### src/rtl/calc_entry_ctrl.sv
// calc_entry_ctrl -- keypad front end for a two-operand 8-bit add/subtract
// calculator.
//
// Ports:
//   clk, rst        single clock, asynchronous active-high reset
//   key_value[3:0]  0-9 digit, 10 add, 11 subtract, 14 clear, 15 equals,
//                   12/13 accepted but ignored
//   key_valid       high while a key is held
//   display[7:0]    operand_a / operand_b / result depending on phase
//   operand_a/b     stored operands
//   op_sub          0 add, 1 subtract
//   result, carry   last result and its carry-out / borrow
//   result_valid    one-cycle pulse when result updates
//   entry_err       sticky: a digit was rejected
//   phase[1:0]      0 ENTER_A, 1 ENTER_B, 2 RESULT
//
// Key path: key_valid/key_value -> key_qual (press qualifier, registered
// strobe) -> entry FSM. Operands change on the edge after the strobe cycle.

// Press qualifier: a press is accepted after DEBOUNCE consecutive samples of
// key_valid=1 with an unchanged code, then the qualifier disarms until
// key_valid has been low for DEBOUNCE consecutive samples. It comes out of
// reset disarmed, so a key already held at reset release is never taken.
module key_qual #(
  parameter int DEBOUNCE = 4
) (
  input  logic       clk,
  input  logic       rst,
  input  logic [3:0] key_value,
  input  logic       key_valid,
  output logic       key_stb,
  output logic [3:0] key_code
);
  localparam logic [3:0] DB = 4'(DEBOUNCE);

  logic       armed;
  logic [3:0] stab_cnt;
  logic [3:0] code;
  logic [3:0] rel_cnt;
  logic [3:0] cnt_nxt;

  // A code change restarts the count at 1 (this sample is the first stable one).
  always_comb begin
    cnt_nxt = 4'd1;
    if (stab_cnt != 4'd0 && key_value == code) cnt_nxt = stab_cnt + 4'd1;
  end

  always_ff @(posedge clk or posedge rst) begin
    if (rst) begin
      armed    <= 1'b0;
      stab_cnt <= '0;
      code     <= '0;
      rel_cnt  <= '0;
      key_stb  <= 1'b0;
      key_code <= '0;
    end else begin
      key_stb <= 1'b0;
      if (!armed) begin
        stab_cnt <= '0;
        if (key_valid) begin
          rel_cnt <= '0;
        end else if (rel_cnt == DB - 4'd1) begin
          armed   <= 1'b1;
          rel_cnt <= '0;
        end else begin
          rel_cnt <= rel_cnt + 4'd1;
        end
      end else if (!key_valid) begin
        stab_cnt <= '0;
      end else begin
        code <= key_value;
        if (cnt_nxt == DB) begin
          key_stb  <= 1'b1;
          key_code <= key_value;
          armed    <= 1'b0;
          stab_cnt <= '0;
        end else begin
          stab_cnt <= cnt_nxt;
        end
      end
    end
  end
endmodule

module calc_entry_ctrl #(
  parameter int DEBOUNCE   = 4,
  parameter int MAX_DIGITS = 3
) (
  input  logic       clk,
  input  logic       rst,
  input  logic [3:0] key_value,
  input  logic       key_valid,
  output logic [7:0] display,
  output logic [7:0] operand_a,
  output logic [7:0] operand_b,
  output logic       op_sub,
  output logic [7:0] result,
  output logic       result_valid,
  output logic       carry,
  output logic       entry_err,
  output logic [1:0] phase
);
  localparam int CW = $clog2(MAX_DIGITS + 2);

  typedef enum logic [1:0] {
    ENTER_A = 2'd0,
    ENTER_B = 2'd1,
    RESULT  = 2'd2,
    BAD     = 2'd3
  } phase_t;

  localparam logic [3:0] K_ADD = 4'd10;
  localparam logic [3:0] K_SUB = 4'd11;
  localparam logic [3:0] K_CLR = 4'd14;
  localparam logic [3:0] K_EQ  = 4'd15;

  logic       key_stb;
  logic [3:0] key_code;

  key_qual #(.DEBOUNCE(DEBOUNCE)) u_qual (
    .clk      (clk),
    .rst      (rst),
    .key_value(key_value),
    .key_valid(key_valid),
    .key_stb  (key_stb),
    .key_code (key_code)
  );

  phase_t          phase_q,  phase_d;
  logic [7:0]      opa_q,    opa_d;
  logic [7:0]      opb_q,    opb_d;
  logic            sub_q,    sub_d;
  logic [7:0]      res_q,    res_d;
  logic            cy_q,     cy_d;
  logic            err_q,    err_d;
  logic            rv_q,     rv_d;
  logic [CW-1:0]   dcnt_q,   dcnt_d;

  // Digit accumulation in 12 bits so 255*10+9 cannot wrap before the check.
  logic [7:0]  acc_base;
  logic [11:0] acc_val;
  logic        acc_ok;
  logic [8:0]  sum9, diff9;
  logic        is_digit, is_op;

  always_comb begin
    acc_base = (phase_q == ENTER_B) ? opb_q : opa_q;
    acc_val  = {4'b0, acc_base} * 12'd10 + {8'b0, key_code};
    acc_ok   = (dcnt_q < CW'(MAX_DIGITS)) && (acc_val <= 12'd255);
    sum9     = {1'b0, opa_q} + {1'b0, opb_q};
    // Bit 8 of the 9-bit difference is exactly the borrow (opa < opb).
    diff9    = {1'b0, opa_q} - {1'b0, opb_q};
    is_digit = key_code <= 4'd9;
    is_op    = (key_code == K_ADD) || (key_code == K_SUB);
  end

  always_comb begin
    phase_d = phase_q;
    opa_d   = opa_q;
    opb_d   = opb_q;
    sub_d   = sub_q;
    res_d   = res_q;
    cy_d    = cy_q;
    err_d   = err_q;
    rv_d    = 1'b0;
    dcnt_d  = dcnt_q;

    if (phase_q == BAD) begin
      phase_d = ENTER_A;
    end else if (key_stb) begin
      if (key_code == K_CLR) begin
        opa_d   = '0;
        opb_d   = '0;
        dcnt_d  = '0;
        sub_d   = 1'b0;
        err_d   = 1'b0;
        phase_d = ENTER_A;
      end else begin
        unique case (phase_q)
          ENTER_A: begin
            if (is_digit) begin
              if (acc_ok) begin
                opa_d  = acc_val[7:0];
                dcnt_d = dcnt_q + CW'(1);
              end else begin
                err_d = 1'b1;
              end
            end else if (is_op) begin
              sub_d   = (key_code == K_SUB);
              opb_d   = '0;
              dcnt_d  = '0;
              phase_d = ENTER_B;
            end
          end
          ENTER_B: begin
            if (is_digit) begin
              if (acc_ok) begin
                opb_d  = acc_val[7:0];
                dcnt_d = dcnt_q + CW'(1);
              end else begin
                err_d = 1'b1;
              end
            end else if (is_op) begin
              sub_d = (key_code == K_SUB);
            end else if (key_code == K_EQ) begin
              res_d   = sub_q ? diff9[7:0] : sum9[7:0];
              cy_d    = sub_q ? diff9[8]   : sum9[8];
              rv_d    = 1'b1;
              phase_d = RESULT;
            end
          end
          RESULT: begin
            if (is_digit) begin
              opa_d   = {4'b0, key_code};
              opb_d   = '0;
              dcnt_d  = CW'(1);
              phase_d = ENTER_A;
            end else if (is_op) begin
              // Chain: the last result becomes the new first operand.
              opa_d   = res_q;
              opb_d   = '0;
              dcnt_d  = '0;
              sub_d   = (key_code == K_SUB);
              phase_d = ENTER_B;
            end
          end
          default: phase_d = ENTER_A;
        endcase
      end
    end
  end

  always_ff @(posedge clk or posedge rst) begin
    if (rst) begin
      phase_q <= ENTER_A;
      opa_q   <= '0;
      opb_q   <= '0;
      sub_q   <= 1'b0;
      res_q   <= '0;
      cy_q    <= 1'b0;
      err_q   <= 1'b0;
      rv_q    <= 1'b0;
      dcnt_q  <= '0;
    end else begin
      phase_q <= phase_d;
      opa_q   <= opa_d;
      opb_q   <= opb_d;
      sub_q   <= sub_d;
      res_q   <= res_d;
      cy_q    <= cy_d;
      err_q   <= err_d;
      rv_q    <= rv_d;
      dcnt_q  <= dcnt_d;
    end
  end

  always_comb begin
    case (phase_q)
      ENTER_A: display = opa_q;
      ENTER_B: display = opb_q;
      RESULT:  display = res_q;
      default: display = '0;
    endcase
  end

  assign operand_a    = opa_q;
  assign operand_b    = opb_q;
  assign op_sub       = sub_q;
  assign result       = res_q;
  assign result_valid = rv_q;
  assign carry        = cy_q;
  assign entry_err    = err_q;
  assign phase        = phase_q;
endmodule

### config.mk
export PLATFORM = asap7
export DESIGN_NAME = calc_entry_ctrl
export DESIGN_NICKNAME = d
export VERILOG_FILES = /design/src/rtl/calc_entry_ctrl.sv
export SDC_FILE = /design/constraint.sdc
export NUM_CORES = 1
export LEC_CHECK = 0
export ABC_AREA = 1
export BUFFER_PORTS_ARGS = -buffer_cell BUFx2_ASAP7_75t_R
export CAP_MARGIN = 30
export CELL_PAD_IN_SITES_DETAIL_PLACEMENT = 0
export CELL_PAD_IN_SITES_GLOBAL_PLACEMENT = 1
export CORE_ASPECT_RATIO = 0.9
export CORE_MARGIN = 1.2
export CORE_UTILIZATION = 44
export CORNER = TC
export DETAILED_ROUTE_END_ITERATION = 10
export GPL_TIMING_DRIVEN = 0
export PLACE_DENSITY = 0.82
export SYNTH_ARGS = -nofsm -noshare
export SYNTH_HDL_FRONTEND = slang
export SYNTH_SLANG_ARGS = --single-unit
### constraint.sdc
# times in ps, capacitances in fF
create_clock -name clk -period 681 [get_ports clk]
set_clock_uncertainty 15 [all_clocks]
set_input_delay 34.05 -clock clk [delete_from_list [all_inputs] [get_ports clk]]
set_output_delay 34.05 -clock clk [all_outputs]
set_load 1 [all_outputs]
==> results.json, run 1 <==
{
  "drive_above_1_share": 0.278,
  "worstMarginPinSlew_ps": 104,
  "wl_m3_um": 790,
  "synthTopCellsByArea": "DFFASRHQNx1 (29%), OAI21x1 (8.5%), NAND2x1 (8.5%)",
  "wl_m4_um": 140,
  "worstSetupPathType": "reg -> reg",
  "r2r_cells": 23,
  "yosys.area_share.simple": 0.257,
  "vias": 5312,
  "rrSetupSlack_ps": 31,
  "fp.dieH_um": 14.1,
  "htreeDepth": 2,
  "via_per_inst": 6.96,
  "synthesis.area_um2": 67.3,
  "clk_latency_ps": 61,
  "m2_length_um": 595,
  "core_area_um2": 147,
  "grt_max_degree": 22,
  "grt_pass1_wl_um": 2430,
  "fp.dieArea_um2": 218,
  "drt.antenna.violating_nets": 0,
  "fin_crit_ps": 650,
  "netlist.top_cell.by_area": "DFFASRHQNx1",
  "grtUsageTotal": 0.0861,
  "synth_top_area_share": 0.287,
  "grt_pass1_vias": 4827,
  "synth_common_cells": "INVx1 (85), NAND2x1 (65), NOR2x1 (52)",
  "min_path_type": "in -> async",
  "end_kind": "flip-flop",
  "gp_congestion": 0.593,
  "hold_viol_final": 0,
  "slew-limit-headroom": 0.676,
  "cts-root-buf": "BUFx4",
  "critical_path_arrival_ps": 678,
  "synth.distinct_cells": 38,
  "whs_ps": 0.656,
  "setup_viol": 0,
  "min_period_over_period": 0.955,
  "cp-start-kind": "flip-flop",
  "dpl-instance-area_um2": 75.6,
  "cts.clk_slew.worst_paths_ps": 31,
  "synthXorXnorAreaFrac": 0.0551,
  "p_leak_nw": 78.6,
  "globalRouteOverflowTotal": 0,
  "rows": 42,
  "crit_required_ps": 708,
  "maxCapViolations": 0,
  "die_x_um": 15.4,
  "synth.most_common_cell": "INVx1",
  "design_area_um2": 79.9,
  "drt-initial-drc-count": 131,
  "ys_seq_elements": 51,
  "status": "finished, final reports clean",
  "r2r_end": "operand_a[6]",
  "route.detailed.drc": 0,
  "num_io_pins": 45,
  "avgSynthCellArea_um2": 0.124,
  "place_hpwl_um": 1230,
  "antenna_cells": 0,
  "numCtsBuffers": 5,
  "portBuffers": 44,
  "ys.flop_type": "DFFASRHQNx1",
  "fmax_mhz": 1540,
  "routed_wl_um": 1550,
  "powerDensity_mw_per_mm2": 2010,
  "final_core_util": 0.544,
  "top_layer": "M5",
  "fillers": 772,
  "vdd_drop_max_uv": 1160,
  "fin_nets": 697,
  "ys_warn_count": 1,
  "synthToLayoutAreaGrowth_pct": 18.8,
  "path_max_fanout": 10,
  "floorplan.initialDensity": 0.458,
  "cts_tree": "done",
  "clock_sink_count": 51,
  "synth_comb_area_leader": "compound AO/OA/AOI/OAI gates",
  "synthArstFlopShare": 1.00,
  "synth_compound_area_frac": 0.267,
  "synth_fa_ha_area_frac": 0.0403,
  "slew_violations": 0,
  "wl_per_cell_um": 2.03,
  "ys_seq_area_frac": 0.287,
  "syn-instance-count": 542,
  "r2r-start": "phase[1]",
  "cts_buffer_depth": 2,
  "drt_first_pass_iters": 4
}
[per-stage QoR]
stage | total power [mW] | worst slack [ps] | TNS (ps) | instances
2_1_floorplan | 0.0986 | 2.48 | 0 | 592
3_3_place_gp | 0.102 | -58.3 | -642 | 720
3_5_place_dp | 0.103 | -62.2 | -706 | 722
4_1_cts | 0.161 | 0.660 | 0 | 746
5_1_grt | 0.166 | -0.577 | -0.760 | 763
6_report | 0.160 | 30.6 | 0 | 763
[cells in the final DEF (no fill, tap or decap), types with 2 or more instances in the layout]
cell type	netlist	layout
OR3x1	5	5
AOI21x1	30	30
OA21x2	11	11
BUFx3	2	22
BUFx4	0	5
DFFASRHQNx1	51	51
AO32x1	5	5
NOR2x1	52	48
AO221x1	10	10
BUFx12f	3	4
BUFx10	0	2
AO22x1	2	2
OAI21x1	49	49
INVx2	2	3
AND2x2	20	20
AO21x1	41	41
NOR2x2	4	8
XNOR2x2	3	3
NAND2x2	5	6
NAND2x1	65	64
MAJx2	2	2
BUFx2	13	69
INVx6	1	3
FAx1	12	12
XOR2x2	19	19
OA211x2	6	6
BUFx6f	1	3
AOI22x1	6	6
NOR3x1	6	5
NAND3x1	4	4
INVx1	85	84
TIEHIx1	1	51
AND3x1	19	19
[layer usage]
metal	global-route usage	vias to the layer above
M7	0	-
M6	0	0
M1	-	1957
M4	0.0183	33
M2	0.198	3010
M5	0.0126	0
M3	0.186	312
[critical path: stages (launching register included)]
cell and delay, ps:
DFFASRHQNx1 65, BUFx12 34, INVx6 17, BUFx12f 22
NOR3x2 19, NOR2x2 22, NOR2x2 20, OR2x2 29
FAx1 54, INVx1 25, NOR3x1 21, NAND2x1 18
NOR2x1 17, NAND2x1 15, NOR2x1 19, FAx1 36
AND2x2 28, INVx1 11, AOI21x1 26, AOI21x1 21
AOI21x1 28, BUFx6f 28, NAND2x1 12, OAI21x1 9
[worst max-delay path by stage]
stage | startpoint | endpoint | slack, ps
2_1_floorplan | phase[0] | operand_a[7] | 2
3_3_place_gp | phase[0] | operand_a[7] | -58
3_5_place_dp | phase[0] | operand_a[7] | -62
4_1_cts | phase[0] | operand_b[6] | 0.7
5_1_grt | phase[1] | operand_a[4] | -0.6
6_report | phase[1] | operand_a[6] | 31
[timing repair]
item                                    4_1_cts  5_1_grt
endpoints found under the hold margin        22        0
hold buffers                                 12        0
gates resized for setup                       1       10
endpoints found under the setup margin       17       16
gates cloned                                  0        1
setup buffers                                 4       16
pin swaps                                     3       10
[where the power goes]
group	switching (mW)	leakage, nW	internal, mW	total (mW)
sequential	0.00645	7.60	0.0631	0.0696
combinational	0.0154	69.6	0.0176	0.0331
clock	0.0307	1.36	0.0267	0.0575
[kinds of logic (layout without fill, tap and decap cells)]
group,after synthesis,in the layout
AO/OA/AOI/OAI,161,161
XOR/XNOR,23,23
adder cells (fa/ha/maj),14,14
buffers and inverters,109,196
flip-flops,51,51
other,1,51
AND/OR/NAND/NOR,183,183
[cell type report]
class                   count  area (µm²)  share of cell area
clock buffers               7       0.919              0.0115
clock inverters             1       0.117             0.00146
repair buffers             79        6.50              0.0814
tie cells                  51        2.23              0.0279
well taps                  84        2.45              0.0307
flip-flops and latches     51        19.3               0.242
plain buffers              20        2.17              0.0272
multi-input cells         381        42.1               0.527
inverters                  89        4.08              0.0511
[sequential cells by signal, summed over array words and instances, names as in the netlist, 2 cells and up]
name and count:
u_qual.stab_cnt 4, u_qual.key_code 4, u_qual.code 4, dcnt_q 3
operand_b 8, u_qual.rel_cnt 4, phase 2, result 8
operand_a 8
Note: power is estimated with default switching activity, not from simulation.
==> run 2: changes to the inputs <==
SYNTH_HIERARCHICAL = 1   (was not set)
SYNTH_MINIMUM_KEEP_SIZE = 0   (was not set)
==> run 2 against run 1 <==
Compared with the run above:
- core utilization decreased by 1.3 points
- register-to-register slack got worse by 5 ps
- critical path depth up 1
- first-iteration DRC count shrank 18%
- power shrank 26%
- count of clock-buffer cells in the layout is the same
- clock power is 7.8% lower
- critical endpoint is now operand_a[2]
- largest cell class unchanged
- largest power group is now the clock network
==> results.json, run 2 <==
{
  "drive_above_1_share": 0.298,
  "clock_sink_count": 51,
  "route.detailed.drc": 0,
  "layout_commonest_cell": "NAND2x1",
  "total_power_uw": 119,
  "worstMarginPinSlew_ps": 146,
  "status": "finished, final reports clean",
  "num_io_pins": 45,
  "r2r_end": "operand_a[2]",
  "setup_viol": 0,
  "ys_seq_area_frac": 0.270,
  "die_x_um": 15.8,
  "min_path_type": "in -> reg",
  "syn-instance-count": 584,
  "numCtsBuffers": 5,
  "min_period_over_period": 0.963,
  "ys_warn_count": 33,
  "r2r-start": "phase[0]",
  "clk_latency_ps": 61,
  "final_cell_mix": "NAND2x1 (83), INVx1 (82), BUFx2 (69)",
  "slew_violations": 0,
  "ys_seq_elements": 51,
  "dpl-instance-area_um2": 79.4,
  "r2r_cells": 24,
  "grt_pass1_wl_um": 2510,
  "worst_hold_path.endpoint": "u_qual/code[2]",
  "rrSetupSlack_ps": 25,
  "slew-limit-headroom": 0.544,
  "path_max_fanout": 10,
  "worstHoldPathCells": 3,
  "critical_path_arrival_ps": 684,
  "cts_tree": "done",
  "end_kind": "flip-flop",
  "fin_nets": 746,
  "synthTopCellsByArea": "DFFASRHQNx1 (27%), NAND2x1 (10%), NOR2x1 (7.6%)",
  "dpl.cell_count": 765,
  "p_leak_nw": 81.4,
  "ys.flop_type": "DFFASRHQNx1",
  "synth_common_cells": "NAND2x1 (84), INVx1 (83), NOR2x1 (62)",
  "worstSetupPathType": "reg -> reg",
  "grtUsageTotal": 0.0852,
  "htreeDepth": 2,
  "cts-root-buf": "BUFx4",
  "cts.clk_slew.worst_paths_ps": 28,
  "drt-initial-drc-count": 107,
  "instances_no_fill": 815,
  "synthToLayoutAreaGrowth_pct": 18.0,
  "cp-start-kind": "flip-flop",
  "fin_crit_ps": 656,
  "synth_top_area_share": 0.270,
  "hold_start": "key_value[2]",
  "netlist.top_cell.by_area": "DFFASRHQNx1",
  "via_per_inst": 6.58,
  "core_area_um2": 159,
  "rows": 44,
  "synth.distinct_cells": 35,
  "synthesis.area_um2": 71.5,
  "antenna_cells": 0,
  "synth.most_common_cell": "NAND2x1",
  "floorplan.initialDensity": 0.450,
  "synthArstFlopShare": 1.00,
  "design_area_um2": 84.4,
  "drt_first_pass_iters": 4,
  "fp.dieH_um": 14.5,
  "globalRouteOverflowTotal": 0,
  "portBuffers": 44,
  "avgSynthCellArea_um2": 0.122,
  "powerDensity_mw_per_mm2": 1410,
  "fmax_mhz": 1530,
  "grt_max_degree": 34,
  "hold_viol_final": 0,
  "routed_wl_um": 1580,
  "place_hpwl_um": 1220,
  "vias": 5363,
  "maxCapViolations": 0,
  "fp.dieArea_um2": 230,
  "vdd_drop_max_uv": 953,
  "wl_per_cell_um": 1.93,
  "cts_buffer_depth": 2,
  "drt.antenna.violating_nets": 0,
  "crit_required_ps": 710,
  "grt_pass1_vias": 5079,
  "gp_congestion": 0.587
}
## run 2: cell types whose count changed in the layout (fill, tap and decap cells not counted), moves of 6 or more
cell and delta:
AOI22x1 -6, BUFx6f +7, XNOR2x2 +6, AND3x1 -8, AND2x2 +9, NOR2x1 +13, NAND2x1 +19, OAI21x1 -17
## run 2: metrics by stage
step                setup WS, ps  TNS (ps)  hold WS (ps)   util
finish                      25.4         0          2.98  0.530
global route               -1.26     -1.46         0.941  0.530
CTS                         9.34         0         0.416  0.518
detailed placement         -63.7      -946          38.9  0.499
global placement           -52.6      -783          37.7  0.499
floorplan                   11.2         0          15.3      -
## run 2: power by group
part | switching [mW] | internal [mW] | leakage, nW | total (mW)
combinational | 0.00861 | 0.00580 | 72.8 | 0.0145
sequential | 0.00102 | 0.0507 | 7.37 | 0.0517
clock | 0.0291 | 0.0239 | 1.18 | 0.0530
total | 0.0387 | 0.0804 | 81.4 | 0.119
## run 2: how the worst max path moves through the flow
stage                  start      endpoint  depth (start not counted)
floorplan           phase[0]  operand_b[0]                         22
global placement    phase[0]  operand_a[0]                         22
detailed placement  phase[0]  operand_b[0]                         22
CTS                 phase[0]  operand_a[3]                         24
global route        phase[0]  operand_a[3]                         24
finish              phase[0]  operand_a[2]                         24
## run 2: cell families after synthesis
| kind of cell | share of synthesized area |
|---|---|
| and+or+nand+nor | 0.317 |
| xor gates and xnor gates | 0.0744 |
| DFF | 0.270 |
| other | 0.00122 |
| adders and majority gates | 0.0408 |
| AOI/OAI and AO/OA | 0.211 |
| buffers and inverters | 0.0850 |
## run 2: repair_timing
action / in CTS / in global routing
endpoints found under the setup margin: 16 / 16
resized for setup: 1 / 3
pin swaps: 3 / 9
endpoints found under the hold margin: 27 / 10
hold buffers: 10 / 3
setup buffers: 12 / 15
## run 2: layer usage
layer	GRT usage	routed length, µm	vias to the layer above	share of wire
M2	0.185	564	2973	0.36
M4	0.0159	130	35	0.082
M1	-	-	2073	-
M6	0	0	0	0
M7	0	0	-	0
M3	0.191	846	282	0.54
M5	0.0164	35	0	0.022
## run 2: final cells by class
type                            count  area (µm²)
Inverter                           93        4.34
Clock inverter                      1      0.0875
Buffer                             18        1.72
Fill cell                         873        74.7
Clock buffer                        7       0.860
Tap cell                           88        2.57
Timing Repair Buffer               86        7.10
Tie cell                           51        2.23
Sequential cell                    51        19.3
Multi-Input combinational cell    420        46.1
## run 2: worst max-delay path, cell delays in order, from the launching register on
cell and delay [ps]:
DFFASRHQNx1 65, BUFx12 35, BUFx6f 26, OAI21x1 18, OAI21x1 23, NAND2x2 29
INVx2 13, FAx1 50, BUFx3 30, INVx1 14, AND2x2 24, AOI21x1 15
XOR2x2 36, NAND2x2 18, NOR2x1 17, FAx1 42, AND2x2 31, INVx1 12
AOI21x1 10, NAND2x1 19, OAI21x1 17, OAI21x1 23, BUFx6f 25, NAND2x1 11
NAND2x1 12
==> run 3: changes to the inputs <==
ABC_AREA = not set   (was 1)
==> run 3 against run 2 <==
Compared with the run above:
- fmax is 1.6% lower
- core utilization increased by 0.99 points
- critical path depth decreased by 5
- via count is 3.0% higher
- wire length is 4.7% higher
- final cell count fell by 9.4%
- synthesized cell count is 11% lower
- count of clock-buffer cells in the layout fell by 1
- final area fell by 7.1%
==> results.json, run 3 <==
{
  "ys_seq_elements": 51,
  "htreeDepth": 2,
  "synth.most_common_cell": "INVx1",
  "netlist.top_cell.by_area": "DFFASRHQNx1",
  "cp-start-kind": "flip-flop",
  "wl_m3_um": 770,
  "ys.flop_type": "DFFASRHQNx1",
  "routed_wl_um": 1650,
  "drt_first_pass_iters": 4,
  "fin_crit_ps": 666,
  "instances_no_fill": 738,
  "whs_ps": 7.89,
  "slew-limit-headroom": 0.511,
  "ys_seq_area_frac": 0.294,
  "r2r-start": "phase[0]",
  "syn-instance-count": 518,
  "via_per_inst": 7.49,
  "multiInputGateArea_um2": 41.1,
  "wl_per_cell_um": 2.24,
  "dpl-instance-area_um2": 73.6,
  "crit_required_ps": 710,
  "route.detailed.drc": 0,
  "status": "finished, final reports clean",
  "setup_viol": 0,
  "regArea_um2": 19.3,
  "fillers": 813,
  "drt.antenna.violating_nets": 0,
  "hold_viol_final": 0,
  "fin_nets": 673,
  "synthArstFlopShare": 1.00,
  "ys_warn_count": 33,
  "numCtsBuffers": 5,
  "r2r_cells": 19,
  "avgSynthCellArea_um2": 0.127,
  "total_power_uw": 132,
  "grt_pass1_vias": 4738,
  "drive_above_1_share": 0.398,
  "m2_length_um": 635,
  "p_leak_nw": 81.0,
  "synth_common_cells": "INVx1 (71), AO21x1 (54), DFFASRHQNx1 (51)",
  "worstSetupPathType": "reg -> reg",
  "core_area_um2": 145,
  "cts.clk_slew.worst_paths_ps": 30,
  "dpl.cell_count": 695,
  "grtUsageTotal": 0.0935,
  "end_kind": "flip-flop",
  "portBuffers": 44,
  "powerDensity_mw_per_mm2": 1690,
  "synth.distinct_cells": 42,
  "globalRouteOverflowTotal": 0,
  "final_cell_mix": "INVx1 (67), BUFx2 (67), AO21x1 (53)",
  "min_path_type": "in -> async",
  "place_hpwl_um": 1250,
  "fmax_mhz": 1500,
  "slew_violations": 0,
  "synthesis.area_um2": 65.8,
  "vias": 5525,
  "floorplan.initialDensity": 0.453,
  "rsz0062_at_grt": "no",
  "maxCapViolations": 0,
  "cts_tree": "done",
  "fp.dieArea_um2": 214,
  "synth_top_area_share": 0.294,
  "path_max_fanout": 10,
  "grt_max_degree": 34,
  "clk_latency_ps": 62,
  "synthTopCellsByArea": "DFFASRHQNx1 (29%), AO21x1 (7.2%), OA21x2 (5.3%)",
  "drt-initial-drc-count": 155,
  "critical_path_arrival_ps": 695,
  "gp_congestion": 0.595,
  "r2r_end": "operand_b[5]",
  "rrSetupSlack_ps": 15,
  "worstMarginPinSlew_ps": 156,
  "min_period_over_period": 0.978,
  "cts-root-buf": "BUFx4",
  "synthToLayoutAreaGrowth_pct": 19.2,
  "die_x_um": 15.3,
  "num_io_pins": 45,
  "antenna_cells": 0,
  "rows": 42,
  "grt_pass1_wl_um": 2530,
  "wl_m4_um": 196,
  "design_area_um2": 78.4,
  "clock_sink_count": 51,
  "vdd_drop_max_uv": 1080,
  "cts_buffer_depth": 2,
  "fp.dieH_um": 14.0
}
==> run 3: cell types whose count changed in the layout (fill, tap and decap cells not counted), sizes merged, moves of 12 or more <==
cell   previous run  this run
NOR2             70        12
NAND2            91        34
OAI21            32         9
OA21             12        34
INV              94        73
AOI21            30        13
OA211             3        19
OR2               0        14
AND3             11        24
OR3               7        20
XNOR2             9        22
AO21             44        56
==> run 3: worst max-delay path by stage <==
stage | start | to | slack [ps] | depth (start not counted)
after floorplan | phase[0] | operand_b[1] | 0.8 | 17
after global placement | phase[0] | operand_b[5] | -71 | 17
after detailed placement | phase[0] | operand_b[5] | -73 | 17
after CTS | phase[0] | operand_a[5] | 2 | 19
after global routing | phase[0] | operand_b[5] | 0.04 | 19
final | phase[0] | operand_b[5] | 15 | 19
==> run 3: power breakdown <==
group          internal, mW  total (mW)  switching, mW  leakage [nW]
Clock                0.0210      0.0521         0.0311          1.11
Sequential           0.0539      0.0564        0.00254          7.46
Combinational        0.0108      0.0239         0.0130          72.4
Total                0.0856       0.132         0.0467          81.0
==> run 3: area by class of cell <==
class                           count  area share
Clock buffer                        6     0.00911
Multi-Input combinational cell    365       0.524
Timing Repair Buffer               81      0.0827
Tap cell                           84      0.0312
Clock inverter                      2     0.00223
Inverter                           71      0.0403
Sequential cell                    51       0.247
Tie cell                           51      0.0284
Buffer                             27      0.0353
==> run 3: logic make-up (layout without fill, tap and decap cells) <==
logic type               count (synthesis)  in the layout  share of synthesized area
buffers and inverters                  100            187                     0.0838
flip-flops                              51             51                      0.294
adder cells (fa/ha/maj)                 20             20                     0.0543
XOR/XNOR                                38             38                     0.0938
AO/OA/AOI/OAI                          164            164                      0.271
other                                    2             51                    0.00133
AND/OR/NAND/NOR                        143            143                      0.202
==> run 3: worst max-delay path, stage by stage (launching register included) <==
cell,delay [ps]
DFFASRHQNx1,75
INVx2,15
BUFx3,23
NAND2x2,22
BUFx6f,28
OA21x2,28
FAx1,41
BUFx3,27
XOR2x2,29
OR2x2,26
NOR3x1,17
AND3x1,32
AND3x4,32
FAx1,36
AND3x1,34
OAI21x1,16
OR4x1,52
NAND2x1,23
AO21x2,37
AO32x1,33
==> run 3: per-stage QoR <==
step,util,worst slack (ps),setup TNS [ps]
finish,0.540,14.7,0
global route,0.540,0.0415,0
CTS,0.526,2.27,0
detailed placement,0.507,-73.2,-1153
global placement,0.507,-70.6,-1071
floorplan,-,0.798,0
==> run 3: timing repair <==
item / CTS / global route
endpoints found under the hold margin: 29 / 7
setup endpoints to repair: 18 / 17
cloned: 1 / 0
gates resized for setup: 12 / 14
hold buffers: 10 / 1
pin swaps: 5 / 14
setup buffers: 9 / 14
==> run 3: layer usage <==
metal | global-route usage | vias to the layer above | part of all wire
M4 | 0.0249 | 46 | 0.12
M6 | 0 | 0 | 0
M1 | - | 1969 | -
M3 | 0.178 | 425 | 0.47
M5 | 0.0244 | 0 | 0.030
M2 | 0.230 | 3085 | 0.38
M7 | 0 | - | 0
